--- src/rtl/wb_port_arbiter_if.sv ---
// Writeback-port bundle: pipeline writeback, long-unit handshake, RF write port, status.
// slave = arbiter view, master = driver view (pipeline/long-unit/RF side).
interface wb_port_arbiter_if #(
  parameter int DATA_W = 32,
  parameter int REG_W  = 5,
  parameter int DEPTH  = 4
);
  localparam int CNT_W = $clog2(DEPTH) + 1;

  logic              wb_en;
  logic              wb_sys_en;
  logic [REG_W-1:0]  wb_rd;
  logic [DATA_W-1:0] wb_data;
  logic              lu_valid;
  logic              lu_ready;
  logic [REG_W-1:0]  lu_rd;
  logic [DATA_W-1:0] lu_data;
  logic              rf_we;
  logic              rf_sys_we;
  logic [REG_W-1:0]  rf_waddr;
  logic [DATA_W-1:0] rf_wdata;
  logic              pipe_stall;
  logic [REG_W-1:0]  pend_q;
  logic              pend_hit;
  logic [CNT_W-1:0]  fifo_count;
  logic              proto_err;

  modport slave (
    input  wb_en, wb_sys_en, wb_rd, wb_data, lu_valid, lu_rd, lu_data, pend_q,
    output lu_ready, rf_we, rf_sys_we, rf_waddr, rf_wdata, pipe_stall, pend_hit,
    output fifo_count, proto_err
  );

  modport master (
    output wb_en, wb_sys_en, wb_rd, wb_data, lu_valid, lu_rd, lu_data, pend_q,
    input  lu_ready, rf_we, rf_sys_we, rf_waddr, rf_wdata, pipe_stall, pend_hit,
    input  fifo_count, proto_err
  );
endinterface

--- src/rtl/wb_port_arbiter.sv ---
// RF write-port arbiter: pipeline has priority (0-cycle path), long-unit results queue in a FIFO
// drained on idle slots or by a one-cycle forced stall; lu_ready=!full. WB_FWD_EN: idle-slot bypass.
module wb_port_arbiter #(
  parameter int DATA_W     = 32,
  parameter int REG_W      = 5,
  parameter int DEPTH      = 4,
  parameter int STARVE_MAX = 8
) (
  input  logic          clk,
  input  logic          reset,
  wb_port_arbiter_if.slave bus
);
  localparam int PTR_W = $clog2(DEPTH);
  localparam int CNT_W = PTR_W + 1;
  localparam int SC_W  = $clog2(STARVE_MAX + 1);

  typedef enum logic [1:0] {IDLE, PIPE, DRAIN} state_t;

  state_t            state_q, state_d;
  logic [REG_W-1:0]  rd_mem_q   [DEPTH];
  logic [DATA_W-1:0] data_mem_q [DEPTH];
  logic [PTR_W-1:0]  wr_ptr_q, rd_ptr_q;
  logic [CNT_W-1:0]  count_q, count_d;
  logic [SC_W-1:0]   starve_q, starve_d;
  logic              stall_q, stall_d;
  logic              perr_q, perr_d;

  logic              full, fwd, push, pop, lu_ready, hit;
  logic              we, sys_we;
  logic [REG_W-1:0]  waddr;
  logic [DATA_W-1:0] wdata;

  always_comb begin
    full     = (count_q == CNT_W'(DEPTH));
    fwd      = 1'b0;
`ifdef WB_FWD_EN
    fwd      = (state_q == IDLE) && !bus.wb_en && bus.lu_valid;
`endif
    lu_ready = !reset && !full;
    push     = lu_ready && bus.lu_valid && !fwd;
    pop      = 1'b0;
    we       = bus.wb_en;
    sys_we   = bus.wb_sys_en;
    waddr    = bus.wb_rd;
    wdata    = bus.wb_data;
    starve_d = '0;
    state_d  = state_q;

    case (state_q)
      IDLE: begin
        if (fwd) begin
          we     = 1'b1;
          sys_we = 1'b0;
          waddr  = bus.lu_rd;
          wdata  = bus.lu_data;
        end
      end
      PIPE: begin
        if (!bus.wb_en) begin
          pop    = 1'b1;
          we     = 1'b1;
          sys_we = 1'b0;
          waddr  = rd_mem_q[rd_ptr_q];
          wdata  = data_mem_q[rd_ptr_q];
        end
      end
      default: begin
        // Forced drain: the pipeline is stalled, so its request is dropped.
        pop    = 1'b1;
        we     = 1'b1;
        sys_we = 1'b0;
        waddr  = rd_mem_q[rd_ptr_q];
        wdata  = data_mem_q[rd_ptr_q];
      end
    endcase

    count_d = count_q + CNT_W'(push) - CNT_W'(pop);

    case (state_q)
      IDLE:    state_d = push ? PIPE : IDLE;
      PIPE: begin
        if (bus.wb_en) begin
          starve_d = starve_q + SC_W'(1);
          state_d  = (starve_q == SC_W'(STARVE_MAX - 1)) ? DRAIN : PIPE;
        end else begin
          state_d  = (count_d == '0) ? IDLE : PIPE;
        end
      end
      default: state_d = (count_d == '0) ? IDLE : PIPE;
    endcase

    stall_d = (state_d == DRAIN);
    perr_d  = perr_q || (bus.wb_en && stall_q);

    if (reset) begin
      we     = 1'b0;
      sys_we = 1'b0;
    end
  end

  always_comb begin
    hit = 1'b0;
    for (int k = 0; k < DEPTH; k++) begin
      if ((CNT_W'(k) < count_q) && (rd_mem_q[rd_ptr_q + PTR_W'(k)] == bus.pend_q)
          && (bus.pend_q != '0))
        hit = 1'b1;
    end
  end

  always_ff @(posedge clk) begin
    if (reset) begin
      state_q  <= IDLE;
      wr_ptr_q <= '0;
      rd_ptr_q <= '0;
      count_q  <= '0;
      starve_q <= '0;
      stall_q  <= 1'b0;
      perr_q   <= 1'b0;
    end else begin
      state_q  <= state_d;
      count_q  <= count_d;
      starve_q <= starve_d;
      stall_q  <= stall_d;
      perr_q   <= perr_d;
      if (push) begin
        rd_mem_q[wr_ptr_q]   <= bus.lu_rd;
        data_mem_q[wr_ptr_q] <= bus.lu_data;
        wr_ptr_q             <= wr_ptr_q + PTR_W'(1);
      end
      if (pop)
        rd_ptr_q <= rd_ptr_q + PTR_W'(1);
    end
  end

  assign bus.lu_ready   = lu_ready;
  assign bus.rf_we      = we;
  assign bus.rf_sys_we  = sys_we;
  assign bus.rf_waddr   = waddr;
  assign bus.rf_wdata   = wdata;
  assign bus.pipe_stall = stall_q;
  assign bus.pend_hit   = hit;
  assign bus.fifo_count = count_q;
  assign bus.proto_err  = perr_q;
endmodule

--- src/flat_wrapper.sv ---
// flat-port wrapper written by rule: the top's interface ports become plain ports
module wb_port_arbiter_flat 
#(
  parameter int DATA_W     = 32,
  parameter int REG_W      = 5,
  parameter int DEPTH      = 4,
  parameter int STARVE_MAX = 8
)
  (clk, reset, bus_wb_en, bus_wb_sys_en, bus_wb_rd, bus_wb_data, bus_lu_valid, bus_lu_rd, bus_lu_data, bus_pend_q, bus_lu_ready, bus_rf_we, bus_rf_sys_we, bus_rf_waddr, bus_rf_wdata, bus_pipe_stall, bus_pend_hit, bus_fifo_count, bus_proto_err);
  wb_port_arbiter_if #(.DATA_W(DATA_W), .REG_W(REG_W), .DEPTH(DEPTH)) bus_i ();
  input  logic clk;
  input  logic reset;
  input wire logic [$bits(bus_i.wb_en)-1:0] bus_wb_en;
  input wire logic [$bits(bus_i.wb_sys_en)-1:0] bus_wb_sys_en;
  input wire logic [$bits(bus_i.wb_rd)-1:0] bus_wb_rd;
  input wire logic [$bits(bus_i.wb_data)-1:0] bus_wb_data;
  input wire logic [$bits(bus_i.lu_valid)-1:0] bus_lu_valid;
  input wire logic [$bits(bus_i.lu_rd)-1:0] bus_lu_rd;
  input wire logic [$bits(bus_i.lu_data)-1:0] bus_lu_data;
  input wire logic [$bits(bus_i.pend_q)-1:0] bus_pend_q;
  output wire logic [$bits(bus_i.lu_ready)-1:0] bus_lu_ready;
  output wire logic [$bits(bus_i.rf_we)-1:0] bus_rf_we;
  output wire logic [$bits(bus_i.rf_sys_we)-1:0] bus_rf_sys_we;
  output wire logic [$bits(bus_i.rf_waddr)-1:0] bus_rf_waddr;
  output wire logic [$bits(bus_i.rf_wdata)-1:0] bus_rf_wdata;
  output wire logic [$bits(bus_i.pipe_stall)-1:0] bus_pipe_stall;
  output wire logic [$bits(bus_i.pend_hit)-1:0] bus_pend_hit;
  output wire logic [$bits(bus_i.fifo_count)-1:0] bus_fifo_count;
  output wire logic [$bits(bus_i.proto_err)-1:0] bus_proto_err;
  assign bus_i.wb_en = bus_wb_en;
  assign bus_i.wb_sys_en = bus_wb_sys_en;
  assign bus_i.wb_rd = bus_wb_rd;
  assign bus_i.wb_data = bus_wb_data;
  assign bus_i.lu_valid = bus_lu_valid;
  assign bus_i.lu_rd = bus_lu_rd;
  assign bus_i.lu_data = bus_lu_data;
  assign bus_i.pend_q = bus_pend_q;
  assign bus_lu_ready = bus_i.lu_ready;
  assign bus_rf_we = bus_i.rf_we;
  assign bus_rf_sys_we = bus_i.rf_sys_we;
  assign bus_rf_waddr = bus_i.rf_waddr;
  assign bus_rf_wdata = bus_i.rf_wdata;
  assign bus_pipe_stall = bus_i.pipe_stall;
  assign bus_pend_hit = bus_i.pend_hit;
  assign bus_fifo_count = bus_i.fifo_count;
  assign bus_proto_err = bus_i.proto_err;
  wb_port_arbiter #(.DATA_W(DATA_W), .REG_W(REG_W), .DEPTH(DEPTH), .STARVE_MAX(STARVE_MAX)) u_core (.clk(clk), .reset(reset), .bus(bus_i));
endmodule
--- config.mk ---
export PLATFORM = ihp-sg13g2
export DESIGN_NAME = wb_port_arbiter_flat
export DESIGN_NICKNAME = d
export VERILOG_FILES = /design/src/rtl/wb_port_arbiter_if.sv /design/src/rtl/wb_port_arbiter.sv /design/src/flat_wrapper.sv
export SDC_FILE = /design/constraint.sdc
export NUM_CORES = 1
export LEC_CHECK = 0
export BUFFER_PORTS_ARGS = -buffer_cell sg13g2_buf_1
export CAP_MARGIN = 15
export CELL_PAD_IN_SITES_DETAIL_PLACEMENT = 1
export CELL_PAD_IN_SITES_GLOBAL_PLACEMENT = 1
export CORE_MARGIN = 20
export CORE_UTILIZATION = 49
export CTS_CLUSTER_SIZE = 7
export DETAILED_ROUTE_END_ITERATION = 10
export GPL_TIMING_DRIVEN = 0
export PLACE_DENSITY_LB_ADDON = 0.1
export REMOVE_ABC_BUFFERS = 1
export SYNTH_ARGS = -nofsm -noshare
export SYNTH_HDL_FRONTEND = slang
export SYNTH_SLANG_ARGS = --single-unit
export TNS_END_PERCENT = 100
--- constraint.sdc ---
create_clock -name clk -period 1.45 [get_ports clk]
set_input_delay 0 -clock clk [delete_from_list [all_inputs] [get_ports clk]]
set_output_delay 0 -clock clk [all_outputs]
set_load 0.005 [all_outputs]
==> out/qor.yml, run 1 <==
grt:
  gr-max-usage-layer: "Metal2"
  use_metal3_pct: 13.6
  grt_pass1_wl_um: 48000
  grt_usage_pct: 9.22
  use_metal2_pct: 24.4
  gr-total-overflow: 0
  grt_use_metal4_pct: 0
  antenna_found_initial: 0
  first_global_vias: 6335
  grt_max_degree: 17
drt:
  viasPerCell: 5.75
  vias: 5518
  wire_per_inst_um: 33.3
  antenna_left: 0
  routed_wl_um: 31900
  firstDrtPassIters: 4
  drcViolationCount: 0
  drtIter0Drc: 286
power:
  internal_power_uw: 11800
  p_clk_share_pct: 33.5
  p_seq_share_pct: 54.4
  leakage_uw: 0.689
  comb_power_share_pct: 12.2
  ir_drop_mv: 13.0
  p_sw_uw: 2520
  finalPower_uw: 14300
  power_density_mw_per_mm2: 718
  switching_share_pct: 17.6
timing:
  finalSetupViolCount: 1
  setup_tns_ps: -175
  setup_slack_ps: -175
  drv_fanout: 1
  rsz0062_at_grt: "true"
  relSlewSlack_pct: 93.0
  fin_skew_ps: 8.31
  hold_viol_final: 0
  min_period_ps: 1630
  slew_viol_final: 0
  fmax_mhz: 615
  worstMarginPinSlew_ps: 175
  fin_crit_sh_pct: 112
clock_network:
  numCtsBuffers: 49
  cts_tree: "built"
  cts_htree_levels: 5
  clk_path_buf_depth: 3
  clock-sinks: 164
  root_buffer: "buf_8"
  clk_pin_slew_ps: 30
  clk_latency_ps: 370
logic_synthesis:
  ys_types: 31
  synth.yosys.seq_area_share_pct: 53.3
  synth_seq_cells: 164
  synth_cells: 549
  syn_area_per_cell_um2: 27.4
  netlist_area_mm2: 0.0151
  yosys_warnings: 1
cells_and_area:
  area_growth_pct: 32.2
  fillers: 1619
  fin_cells: 960
  final_net_count: 1042
  seq_area_mm2: 0.00804
  final_area_mm2: 0.0199
  multi_input_area_mm2: 0.00640
  antenna_cells: 0
  final_cell_mix: "mux2_1 (190), tiehi (164), dfrbpq_1 (160)"
  drive_above_1_share_pct: 11.6
  mostFrequentLayoutCell: "mux2_1"
placed_design:
  portBuffers: 129
  placed_cell_area_mm2: 0.0169
  dp.cells: 846
  place_congestion: 0.535
  hpwl_um: 23000
  place_ws_ps: -608
floorplan:
  well_tap_count: 0
  die_h_um: 215
  die_w_um: 215
  initial_core_util_pct: 50.7
  rows: 45
  ioPinCount: 130
  core_mm2: 0.0297
  design.die.area_mm2: 0.0464
job:
  cap_violations: 0
worst_setup_path:
  cp-end-kind: "output port"
  crit_path_frequent_cell: "a22oi_1"
  rrSetupSlack_ps: 70
  crit_fanout: 3
  critPathArrivalTime_ps: 1630
  startpoint_type: "flop"
  slowest_delay_ps: 250
  required_ps: 1450
  path_cells: "buf_8, buf_1, mux4_1, xor2_1, nor4_1, a22oi_1, a22oi_1, buf_2"
  criticalPathCategory: "reg -> out"
  cp_slowest_cell: "mux4_1"
min_path:
  hp-class: "in -> reg"
outcome:
  status: "finished, violations left"
  violations: "fanout limit, setup timing"
-- power by group through the flow --
| stage | Sequential [uW] | Clock [uW] | Combinational [uW] |
|---|---|---|---|
| 2_1_floorplan | 7680 | 0 | 1200 |
| 3_3_place_gp | 7780 | 0 | 1520 |
| 3_5_place_dp | 7800 | 0 | 1550 |
| 4_1_cts | 7760 | 4820 | 1690 |
| 5_1_grt | 7850 | 5040 | 1890 |
| 6_report | 7770 | 4780 | 1740 |
-- routing by layer --
metal | share of wire, % | vias up | wire, um
Metal5 | 0 | - | 0
Metal4 | 0.37 | 0 | 117
Metal3 | 41 | 29 | 13100
Metal2 | 59 | 2600 | 18700
Metal1 | - | 2889 | -
-- cell usage after synthesis --
master	instances	area share [%]
nor4_1	5	0.36
mux2_1	190	23
nand2_1	5	0.24
o21ai_1	3	0.18
buf_1	17	0.82
a21oi_2	1	0.096
xnor2_1	16	1.5
or2_1	2	0.12
nor2_1	13	0.63
xor2_1	13	1.3
nand4_1	4	0.29
a21oi_1	5	0.30
and2_1	2	0.12
a22oi_1	2	0.14
buf_2	14	0.84
buf_4	6	0.58
nor3_1	4	0.24
nor3_2	1	0.11
or3_1	2	0.17
tiehi	1	0.048
buf_8	6	0.94
dfrbpq_1	164	53
mux4_1	50	13
nor2b_1	6	0.36
inv_1	5	0.18
or4_1	1	0.096
a221oi_1	2	0.19
nand2_2	1	0.072
nor2b_2	1	0.084
buf_16	3	0.90
nand3_1	4	0.24
-- stage by stage --
step                      hold slack [ps]  util, %
after floorplan                      27.2        -
final                                47.0     67.0
after CTS                            35.7     66.1
after global routing                 67.9     67.0
after detailed placement              211     57.0
after global placement                209     55.8
-- what timing repair did --
action | CTS | global route
hold endpoints to repair | 157 | 0
pin swaps | 5 | 5
gates resized for setup | 96 | 20
hold buffers | 40 | 0
setup buffers | 16 | 11
setup endpoints to repair | 176 | 72
-- layout make-up --
| cell class | count | area share (%) |
|---|---|---|
| tie cells | 164 | 5.98 |
| clock inverters | 4 | 0.109 |
| clock buffers | 49 | 7.55 |
| multi-input cells | 333 | 32.2 |
| inverters | 5 | 0.137 |
| repair buffers | 241 | 13.7 |
| flip-flops and latches | 164 | 40.4 |
-- critical path, delay by kind of cell (launching register included) --
family	cells	cell delay [ps]
buffers and inverters	3	310
muxes	1	250
DFF	1	220
AOI/OAI and AO/OA	2	210
and+or+nand+nor	1	170
xor gates and xnor gates	1	100
-- sequential cells by signal, summed over array words and instances, names as in the netlist, named ones only --
signal / count
u_core.data_mem_q: 128
u_core.bus.proto_err: 1
u_core.state_q: 1
u_core.starve_q: 4
u_core.bus.fifo_count: 3
u_core.wr_ptr_q: 2
u_core.bus.pipe_stall: 1
u_core.rd_mem_q: 20
u_core.rd_ptr_q: 2
-- path summary, 6_finish.rpt --
path         depth (start not counted)                             endpoint                                start
max                                  8                         bus_pend_hit      u_core.rd_ptr_q[0]$_SDFFE_PP0P_
min                                  4  u_core.bus.fifo_count[0]$_SDFF_PP0_                                reset
max reg2reg                          7   u_core.data_mem_q[1][20]$_DFFE_PP_  u_core.bus.fifo_count[2]$_SDFF_PP0_
min reg2reg                          2      u_core.bus.proto_err$_SDFF_PP0_      u_core.bus.proto_err$_SDFF_PP0_
-- logic make-up after synthesis --
kind of cell,Yosys count,share of synthesized area (%)
xor+xnor,29,2.79
mux,240,35.5
flops,164,53.3
simple gates,51,3.13
other cells,1,0.0482
compound gates,13,0.915
buf+inv,51,4.26
Power figures use the tool's default switching activity.
==> run 2: changes to the inputs <==
--- a/config.mk
+++ b/config.mk
@@ -16,6 +16,7 @@
 export GPL_TIMING_DRIVEN = 0
 export PLACE_DENSITY_LB_ADDON = 0.1
 export REMOVE_ABC_BUFFERS = 1
+export SETUP_SLACK_MARGIN = 0.3
 export SYNTH_ARGS = -nofsm -noshare
 export SYNTH_HDL_FRONTEND = slang
 export SYNTH_SLANG_ARGS = --single-unit
==> run 2 against run 1 <==
Compared with the run above: first-iteration DRC count grew 20%; sequential cell count is the same; maximum frequency shrank 7.8%; routed wire length grew 24%; clock skew grew 3.4 ps; global-route usage grew 0.68 points; combinational power grew 20%; largest cell class unchanged; sequential share of layout area shrank 4.1 points; the flow still finishes with violations (fanout limit, setup timing); cell count grew 6.6%; die area is the same.
==> out/qor.yml, run 2 (synthesis gave the netlist of run 1 again) <==
clock_network:
  root_buffer: "buf_8"
  cts_htree_levels: 5
  numCtsBuffers: 49
  clk_path_buf_depth: 3
  clock-sinks: 164
  clk_pin_slew_ps: 30
  clk_latency_ps: 380
  cts_tree: "built"
drt:
  viasPerCell: 6.10
  drtIter0Drc: 344
  vias: 6244
  drcViolationCount: 0
  wire_per_inst_um: 38.8
  routed_wl_um: 39700
  antenna_left: 0
  firstDrtPassIters: 4
worst_setup_path:
  crit_fanout: 6
  cp.depth: 9
  cp-end-kind: "output port"
  criticalPathCategory: "reg -> out"
  path_cells: "buf_8, buf_16, buf_1, mux4_1, or2_1, a221oi_1, nor2b_2, a22oi_1, buf_2"
  path_buf_inv: 4
  rrSetupSlack_ps: -210
  worst_path_dominant_cell_family: "buffers and inverters"
  slowest_delay_ps: 270
  r2r-start: "u_core.bus.fifo_count[0]$_SDFF_PP0_"
  critPathArrivalTime_ps: 1760
  endpoint: "bus_pend_hit"
  worstRegToRegCells: 13
  required_ps: 1450
  startpoint_type: "flop"
  cp_slowest_cell: "mux4_1"
  reg2reg_to: "u_core.data_mem_q[3][23]$_DFFE_PP_"
timing:
  fmax_mhz: 568
  finalSetupViolCount: 77
  relSlewSlack_pct: 90.7
  fin_skew_ps: 11.7
  rsz0062_at_grt: "true"
  slew_viol_final: 0
  setup_tns_ps: -11980
  hold_slack_ps: 79.7
  min_period_ps: 1760
  drv_fanout: 1
  worstMarginPinSlew_ps: 234
  fin_crit_sh_pct: 122
  setup_slack_ps: -312
  hold_viol_final: 0
cells_and_area:
  drive_above_1_share_pct: 19.7
  final_net_count: 1105
  regMostFlops: "u_core.data_mem_q"
  final_cell_mix: "mux2_1 (190), tiehi (164), dfrbpq_1 (156)"
  largest_reg_flops: 128
  mostFrequentLayoutCell: "mux2_1"
  area_growth_pct: 47.2
  largestRegisters: "u_core.data_mem_q (128), u_core.rd_mem_q (20), u_core.starve_q (4)"
  antenna_cells: 0
floorplan:
  well_tap_count: 0
  core_mm2: 0.0297
  ioPinCount: 130
  rows: 45
  die_h_um: 215
  design.die.area_mm2: 0.0464
  initial_core_util_pct: 50.7
  die_w_um: 215
power:
  p_clk_share_pct: 33.1
  internal_power_uw: 12000
  power_density_mw_per_mm2: 667
  finalPower_uw: 14800
  ir_drop_mv: 7.01
  p_sw_uw: 2800
  switching_share_pct: 19.0
  p_seq_share_pct: 52.9
  leakage_uw: 0.594
  comb_power_share_pct: 14.1
min_path:
  hp-class: "in -> reg"
outcome:
  status: "finished, violations left"
  violations: "fanout limit, setup timing"
grt:
  grt_usage_pct: 9.90
  gr-total-overflow: 0
  first_global_vias: 6493
  grt_pass1_wl_um: 50900
  grt_max_degree: 17
  antenna_found_initial: 0
placed_design:
  place_congestion: 0.535
  portBuffers: 129
  hpwl_um: 23000
job:
  cap_violations: 0
## run 2: cell types whose count changed in the layout (fill, tap and decap cells not counted), moves of 4 or more
cell and change:
dfrbpq_1 -4, buf_16 +40, dfrbpq_2 +4, buf_4 -16
buf_2 +43, buf_8 +18, buf_1 -22
## run 2: worst min-delay path by stage
stage | from | end | slack, ps | cells after the start
2_1_floorplan | reset | bus_rf_we | 30 | 1
3_3_place_gp | bus_wb_data[24] | bus_rf_wdata[24] | 210 | 3
3_5_place_dp | bus_wb_rd[1] | bus_rf_waddr[1] | 210 | 3
4_1_cts | bus_wb_en | u_core.bus.pipe_stall$_SDFF_PP0_ | 10 | 4
5_1_grt | reset | u_core.bus.fifo_count[0]$_SDFF_PP0_ | 80 | 4
6_report | reset | u_core.bus.fifo_count[0]$_SDFF_PP0_ | 80 | 4
## run 2: worst register-to-register path, stage delays in order, from the launching register on
cell      delay [ps]
dfrbpq_2         240
inv_2             60
a21oi_2          100
buf_1            110
buf_1            100
buf_1             70
buf_1             70
buf_1             80
nand4_1          160
buf_4            140
buf_8             80
buf_16            80
buf_16            80
mux2_1           140
## run 2: final cells by class
class,count,area [um2]
repair buffers,304,4960
clock buffers,49,1500
clock inverters,4,21.8
multi-input cells,333,6420
fillers,1488,7550
flip-flops and latches,164,8050
inverters,5,29.0
tie cells,164,1190
## run 2: stage by stage
| stage | utilization, % | instance area (um2) | cells | setup WS [ps] |
|---|---|---|---|---|
| after global routing | 74.6 | 22200 | 1023 | -455 |
| final | 74.6 | 22200 | 1023 | -312 |
| after detailed placement | 57.0 | 16900 | 846 | -608 |
| after floorplan | - | 15600 | 666 | -1010 |
| after global placement | 55.8 | 16600 | 795 | -2510 |
| after CTS | 70.1 | 20800 | 968 | -211 |
## run 2: repair_timing
action	CTS	global route
setup buffers	29	55
resized for setup	224	82
pin swaps	12	8
hold endpoints to repair	157	0
setup endpoints to repair	196	179
hold buffers	40	0
## run 2: power by group through the flow
stage	logic, uW	registers (uW)	clock network, uW
global route	2210	7880	5130
floorplan	1200	7680	0
finish	2080	7820	4890
detailed placement	1550	7800	0
global placement	1520	7780	0
CTS	1840	7760	4820
## run 2: per-layer routing
layer   vias up  routed length (um)  share of wire [%]  track usage [%]
Metal3      167               15500                 39             14.1
Metal4        7                1430                3.6            0.154
Metal2     3059               22800                 57             26.8
Metal5        -                  14              0.035                0
Metal1     3011                   -                  -                -
==> run 3: changes to the inputs <==
--- a/config.mk
+++ b/config.mk
@@ -5,18 +5,20 @@
 export SDC_FILE = /design/constraint.sdc
 export NUM_CORES = 1
 export LEC_CHECK = 0
+export ABC_AREA = 1
 export BUFFER_PORTS_ARGS = -buffer_cell sg13g2_buf_1
 export CAP_MARGIN = 15
 export CELL_PAD_IN_SITES_DETAIL_PLACEMENT = 1
 export CELL_PAD_IN_SITES_GLOBAL_PLACEMENT = 1
 export CORE_MARGIN = 20
-export CORE_UTILIZATION = 49
+export CORE_UTILIZATION = 46
 export CTS_CLUSTER_SIZE = 7
 export DETAILED_ROUTE_END_ITERATION = 10
 export GPL_TIMING_DRIVEN = 0
 export PLACE_DENSITY_LB_ADDON = 0.1
 export REMOVE_ABC_BUFFERS = 1
 export SETUP_SLACK_MARGIN = 0.3
+export SKIP_CTS_REPAIR_TIMING = 1
 export SYNTH_ARGS = -nofsm -noshare
 export SYNTH_HDL_FRONTEND = slang
 export SYNTH_SLANG_ARGS = --single-unit
==> run 3 against run 2 <==
Compared with the run above: sequential power is 9.6% higher; worst setup slack better by 38 ps; worst hold slack got worse by 87 ps; count of clock-buffer cells in the layout is the same; the flow finishes with violations (hold timing, fanout limit, setup timing); routed wire length grew 30%; combinational power is 150% higher; critical path depth increased by 4; synthesized cell count rose by 94%.
==> out/qor.yml, run 3 <==
outcome:
  status: "finished, violations left"
  violations: "hold timing, fanout limit, setup timing"
timing:
  rsz0062_at_grt: "true"
  hold_slack_ps: -7.04
  finalSetupViolCount: 81
  drv_fanout: 1
  fin_crit_sh_pct: 119
  slew_viol_final: 0
  fmax_mhz: 580
  setup_tns_ps: -5320
  relSlewSlack_pct: 89.1
  hold_viol_final: 2
  setup_slack_ps: -274
  worstMarginPinSlew_ps: 272
  min_period_ps: 1720
  fin_skew_ps: 11.2
job:
  cap_violations: 0
logic_synthesis:
  synth_commonest_cells: "o21ai_1 (273), nand2_1 (207), dfrbpq_1 (164), inv_1 (106), a21oi_1 (66)"
  synth_top_area_cell: "dfrbpq_1"
  netlist.area_leader.share_pct: 50.3
  yosys_warnings: 1
  ys_types: 28
  synth_seq_cells: 164
  synth.top_cells.by_area: "dfrbpq_1 (50%), o21ai_1 (15%), nand2_1 (9.4%), a21oi_1 (3.7%), mux2_1 (3.6%)"
  yosysMostFrequentCell: "o21ai_1"
  syn_area_per_cell_um2: 15.0
  synth.yosys.seq_area_share_pct: 50.3
  netlist_area_mm2: 0.0160
  synth_cells: 1065
  synth_flop_cell: "dfrbpq_1"
floorplan:
  die_h_um: 226
  ioPinCount: 130
  design.die.area_mm2: 0.0513
  die_w_um: 226
  core_mm2: 0.0337
  well_tap_count: 0
  initial_core_util_pct: 47.4
  rows: 48
worst_setup_path:
  cp_slowest_cell: "dfrbpq_2"
  criticalPathCategory: "reg -> out"
  required_ps: 1450
  crit_fanout: 8
  path_cells: "buf_2, buf_2, a21oi_1, o21ai_1, nand2_1, nand2_1, nand2_1, nor2_1, nand3_1, nand2_2, nor2_2, nor2b_2, buf_2"
  critPathArrivalTime_ps: 1720
  startpoint_type: "flop"
  cp-end-kind: "output port"
  slowest_delay_ps: 200
drt:
  vias: 9591
  firstDrtPassIters: 4
  drcViolationCount: 0
  antenna_left: 0
  routed_wl_um: 51700
  drtIter0Drc: 743
  viasPerCell: 6.19
  wire_per_inst_um: 33.3
grt:
  grt_max_degree: 17
  antenna_found_initial: 0
  grt_pass1_wl_um: 55700
  first_global_vias: 8440
  gr-total-overflow: 0
  grt_usage_pct: 9.31
clock_network:
  cts_tree: "built"
  root_buffer: "buf_8"
  clk_path_buf_depth: 3
  clk_pin_slew_ps: 30
  numCtsBuffers: 49
  clk_latency_ps: 380
  cts_htree_levels: 5
  clock-sinks: 164
power:
  power_density_mw_per_mm2: 769
  leakage_uw: 0.623
  finalPower_uw: 18700
  ir_drop_mv: 12.5
cells_and_area:
  final_cell_mix: "o21ai_1 (273), tiehi (164), nand2_1 (162)"
  largest_reg_flops: 128
  area_growth_pct: 52.1
  drive_above_1_share_pct: 21.0
  largestRegisters: "u_core.data_mem_q (128), u_core.rd_mem_q (20), u_core.starve_q (4)"
  mostFrequentLayoutCell: "o21ai_1"
  regMostFlops: "u_core.data_mem_q"
  final_area_mm2: 0.0243
  final_net_count: 1632
  antenna_cells: 0
placed_design:
  placed_cell_area_mm2: 0.0180
  portBuffers: 129
  hpwl_um: 27600
  place_congestion: 0.528
min_path:
  hp-class: "in -> reg"
## run 3: cell type report
| type | instances | area [um2] |
|---|---|---|
| fillers | 2102 | 9390 |
| flip-flops and latches | 164 | 8050 |
| multi-input cells | 717 | 6800 |
| repair buffers | 340 | 6090 |
| clock buffers | 49 | 1500 |
| tie cells | 164 | 1190 |
| inverters | 112 | 670 |
| clock inverters | 4 | 21.8 |
## run 3: worst paths after layout
path / start / endpoint / slack [ps] / cells after the start
worst min register to register: u_core.starve_q[0]$_SDFF_PP0_ / u_core.starve_q[0]$_SDFF_PP0_ / 280 / 1
worst min-delay path: reset / u_core.starve_q[3]$_SDFF_PP0_ / -7 / 4
worst max register to register: u_core.bus.fifo_count[1]$_SDFF_PP0_ / u_core.data_mem_q[2][11]$_DFFE_PP_ / -90 / 11
worst max-delay path: u_core.rd_ptr_q[0]$_SDFFE_PP0P_ / bus_pend_hit / -270 / 13
## run 3: per-layer routing
metal | GRT usage (%) | wire (um) | vias to the layer above
Metal1 | - | - | 4437
Metal2 | 24.1 | 29000 | 4726
Metal3 | 14.2 | 19300 | 422
Metal4 | 0 | 3320 | 6
Metal5 | 0 | 25 | -
## run 3: critical path, delay by kind of cell (launching register included)
kind / cells / cell delay (ps)
AOI/OAI and AO/OA: 2 / 180
DFF: 1 / 200
and+or+nand+nor: 8 / 590
buffers and inverters: 3 / 370
## run 3: kinds of logic (layout without fill, tap and decap cells)
| kind of cell | Yosys count | after routing | share of synthesized area [%] |
|---|---|---|---|
| muxes | 32 | 32 | 3.63 |
| AOI/OAI and AO/OA | 342 | 342 | 19.4 |
| buffers and inverters | 183 | 505 | 9.12 |
| DFF | 164 | 164 | 50.3 |
| and+or+nand+nor | 325 | 325 | 15.8 |
| other | 1 | 164 | 0.0454 |
| xor gates and xnor gates | 18 | 18 | 1.63 |
## run 3: power breakdown
part	internal [uW]	switching (uW)
registers	7960	610
logic	2370	2790
clock network	3280	1680
total	13600	5080
## run 3: stage by stage
stage	util [%]	instances	worst slack (ps)
2_1_floorplan	-	1157	-1010
3_3_place_gp	51.2	1286	-2430
3_5_place_dp	53.5	1392	-402
4_1_cts	58.1	1445	-814
5_1_grt	72.1	1550	-431
6_report	72.1	1550	-274
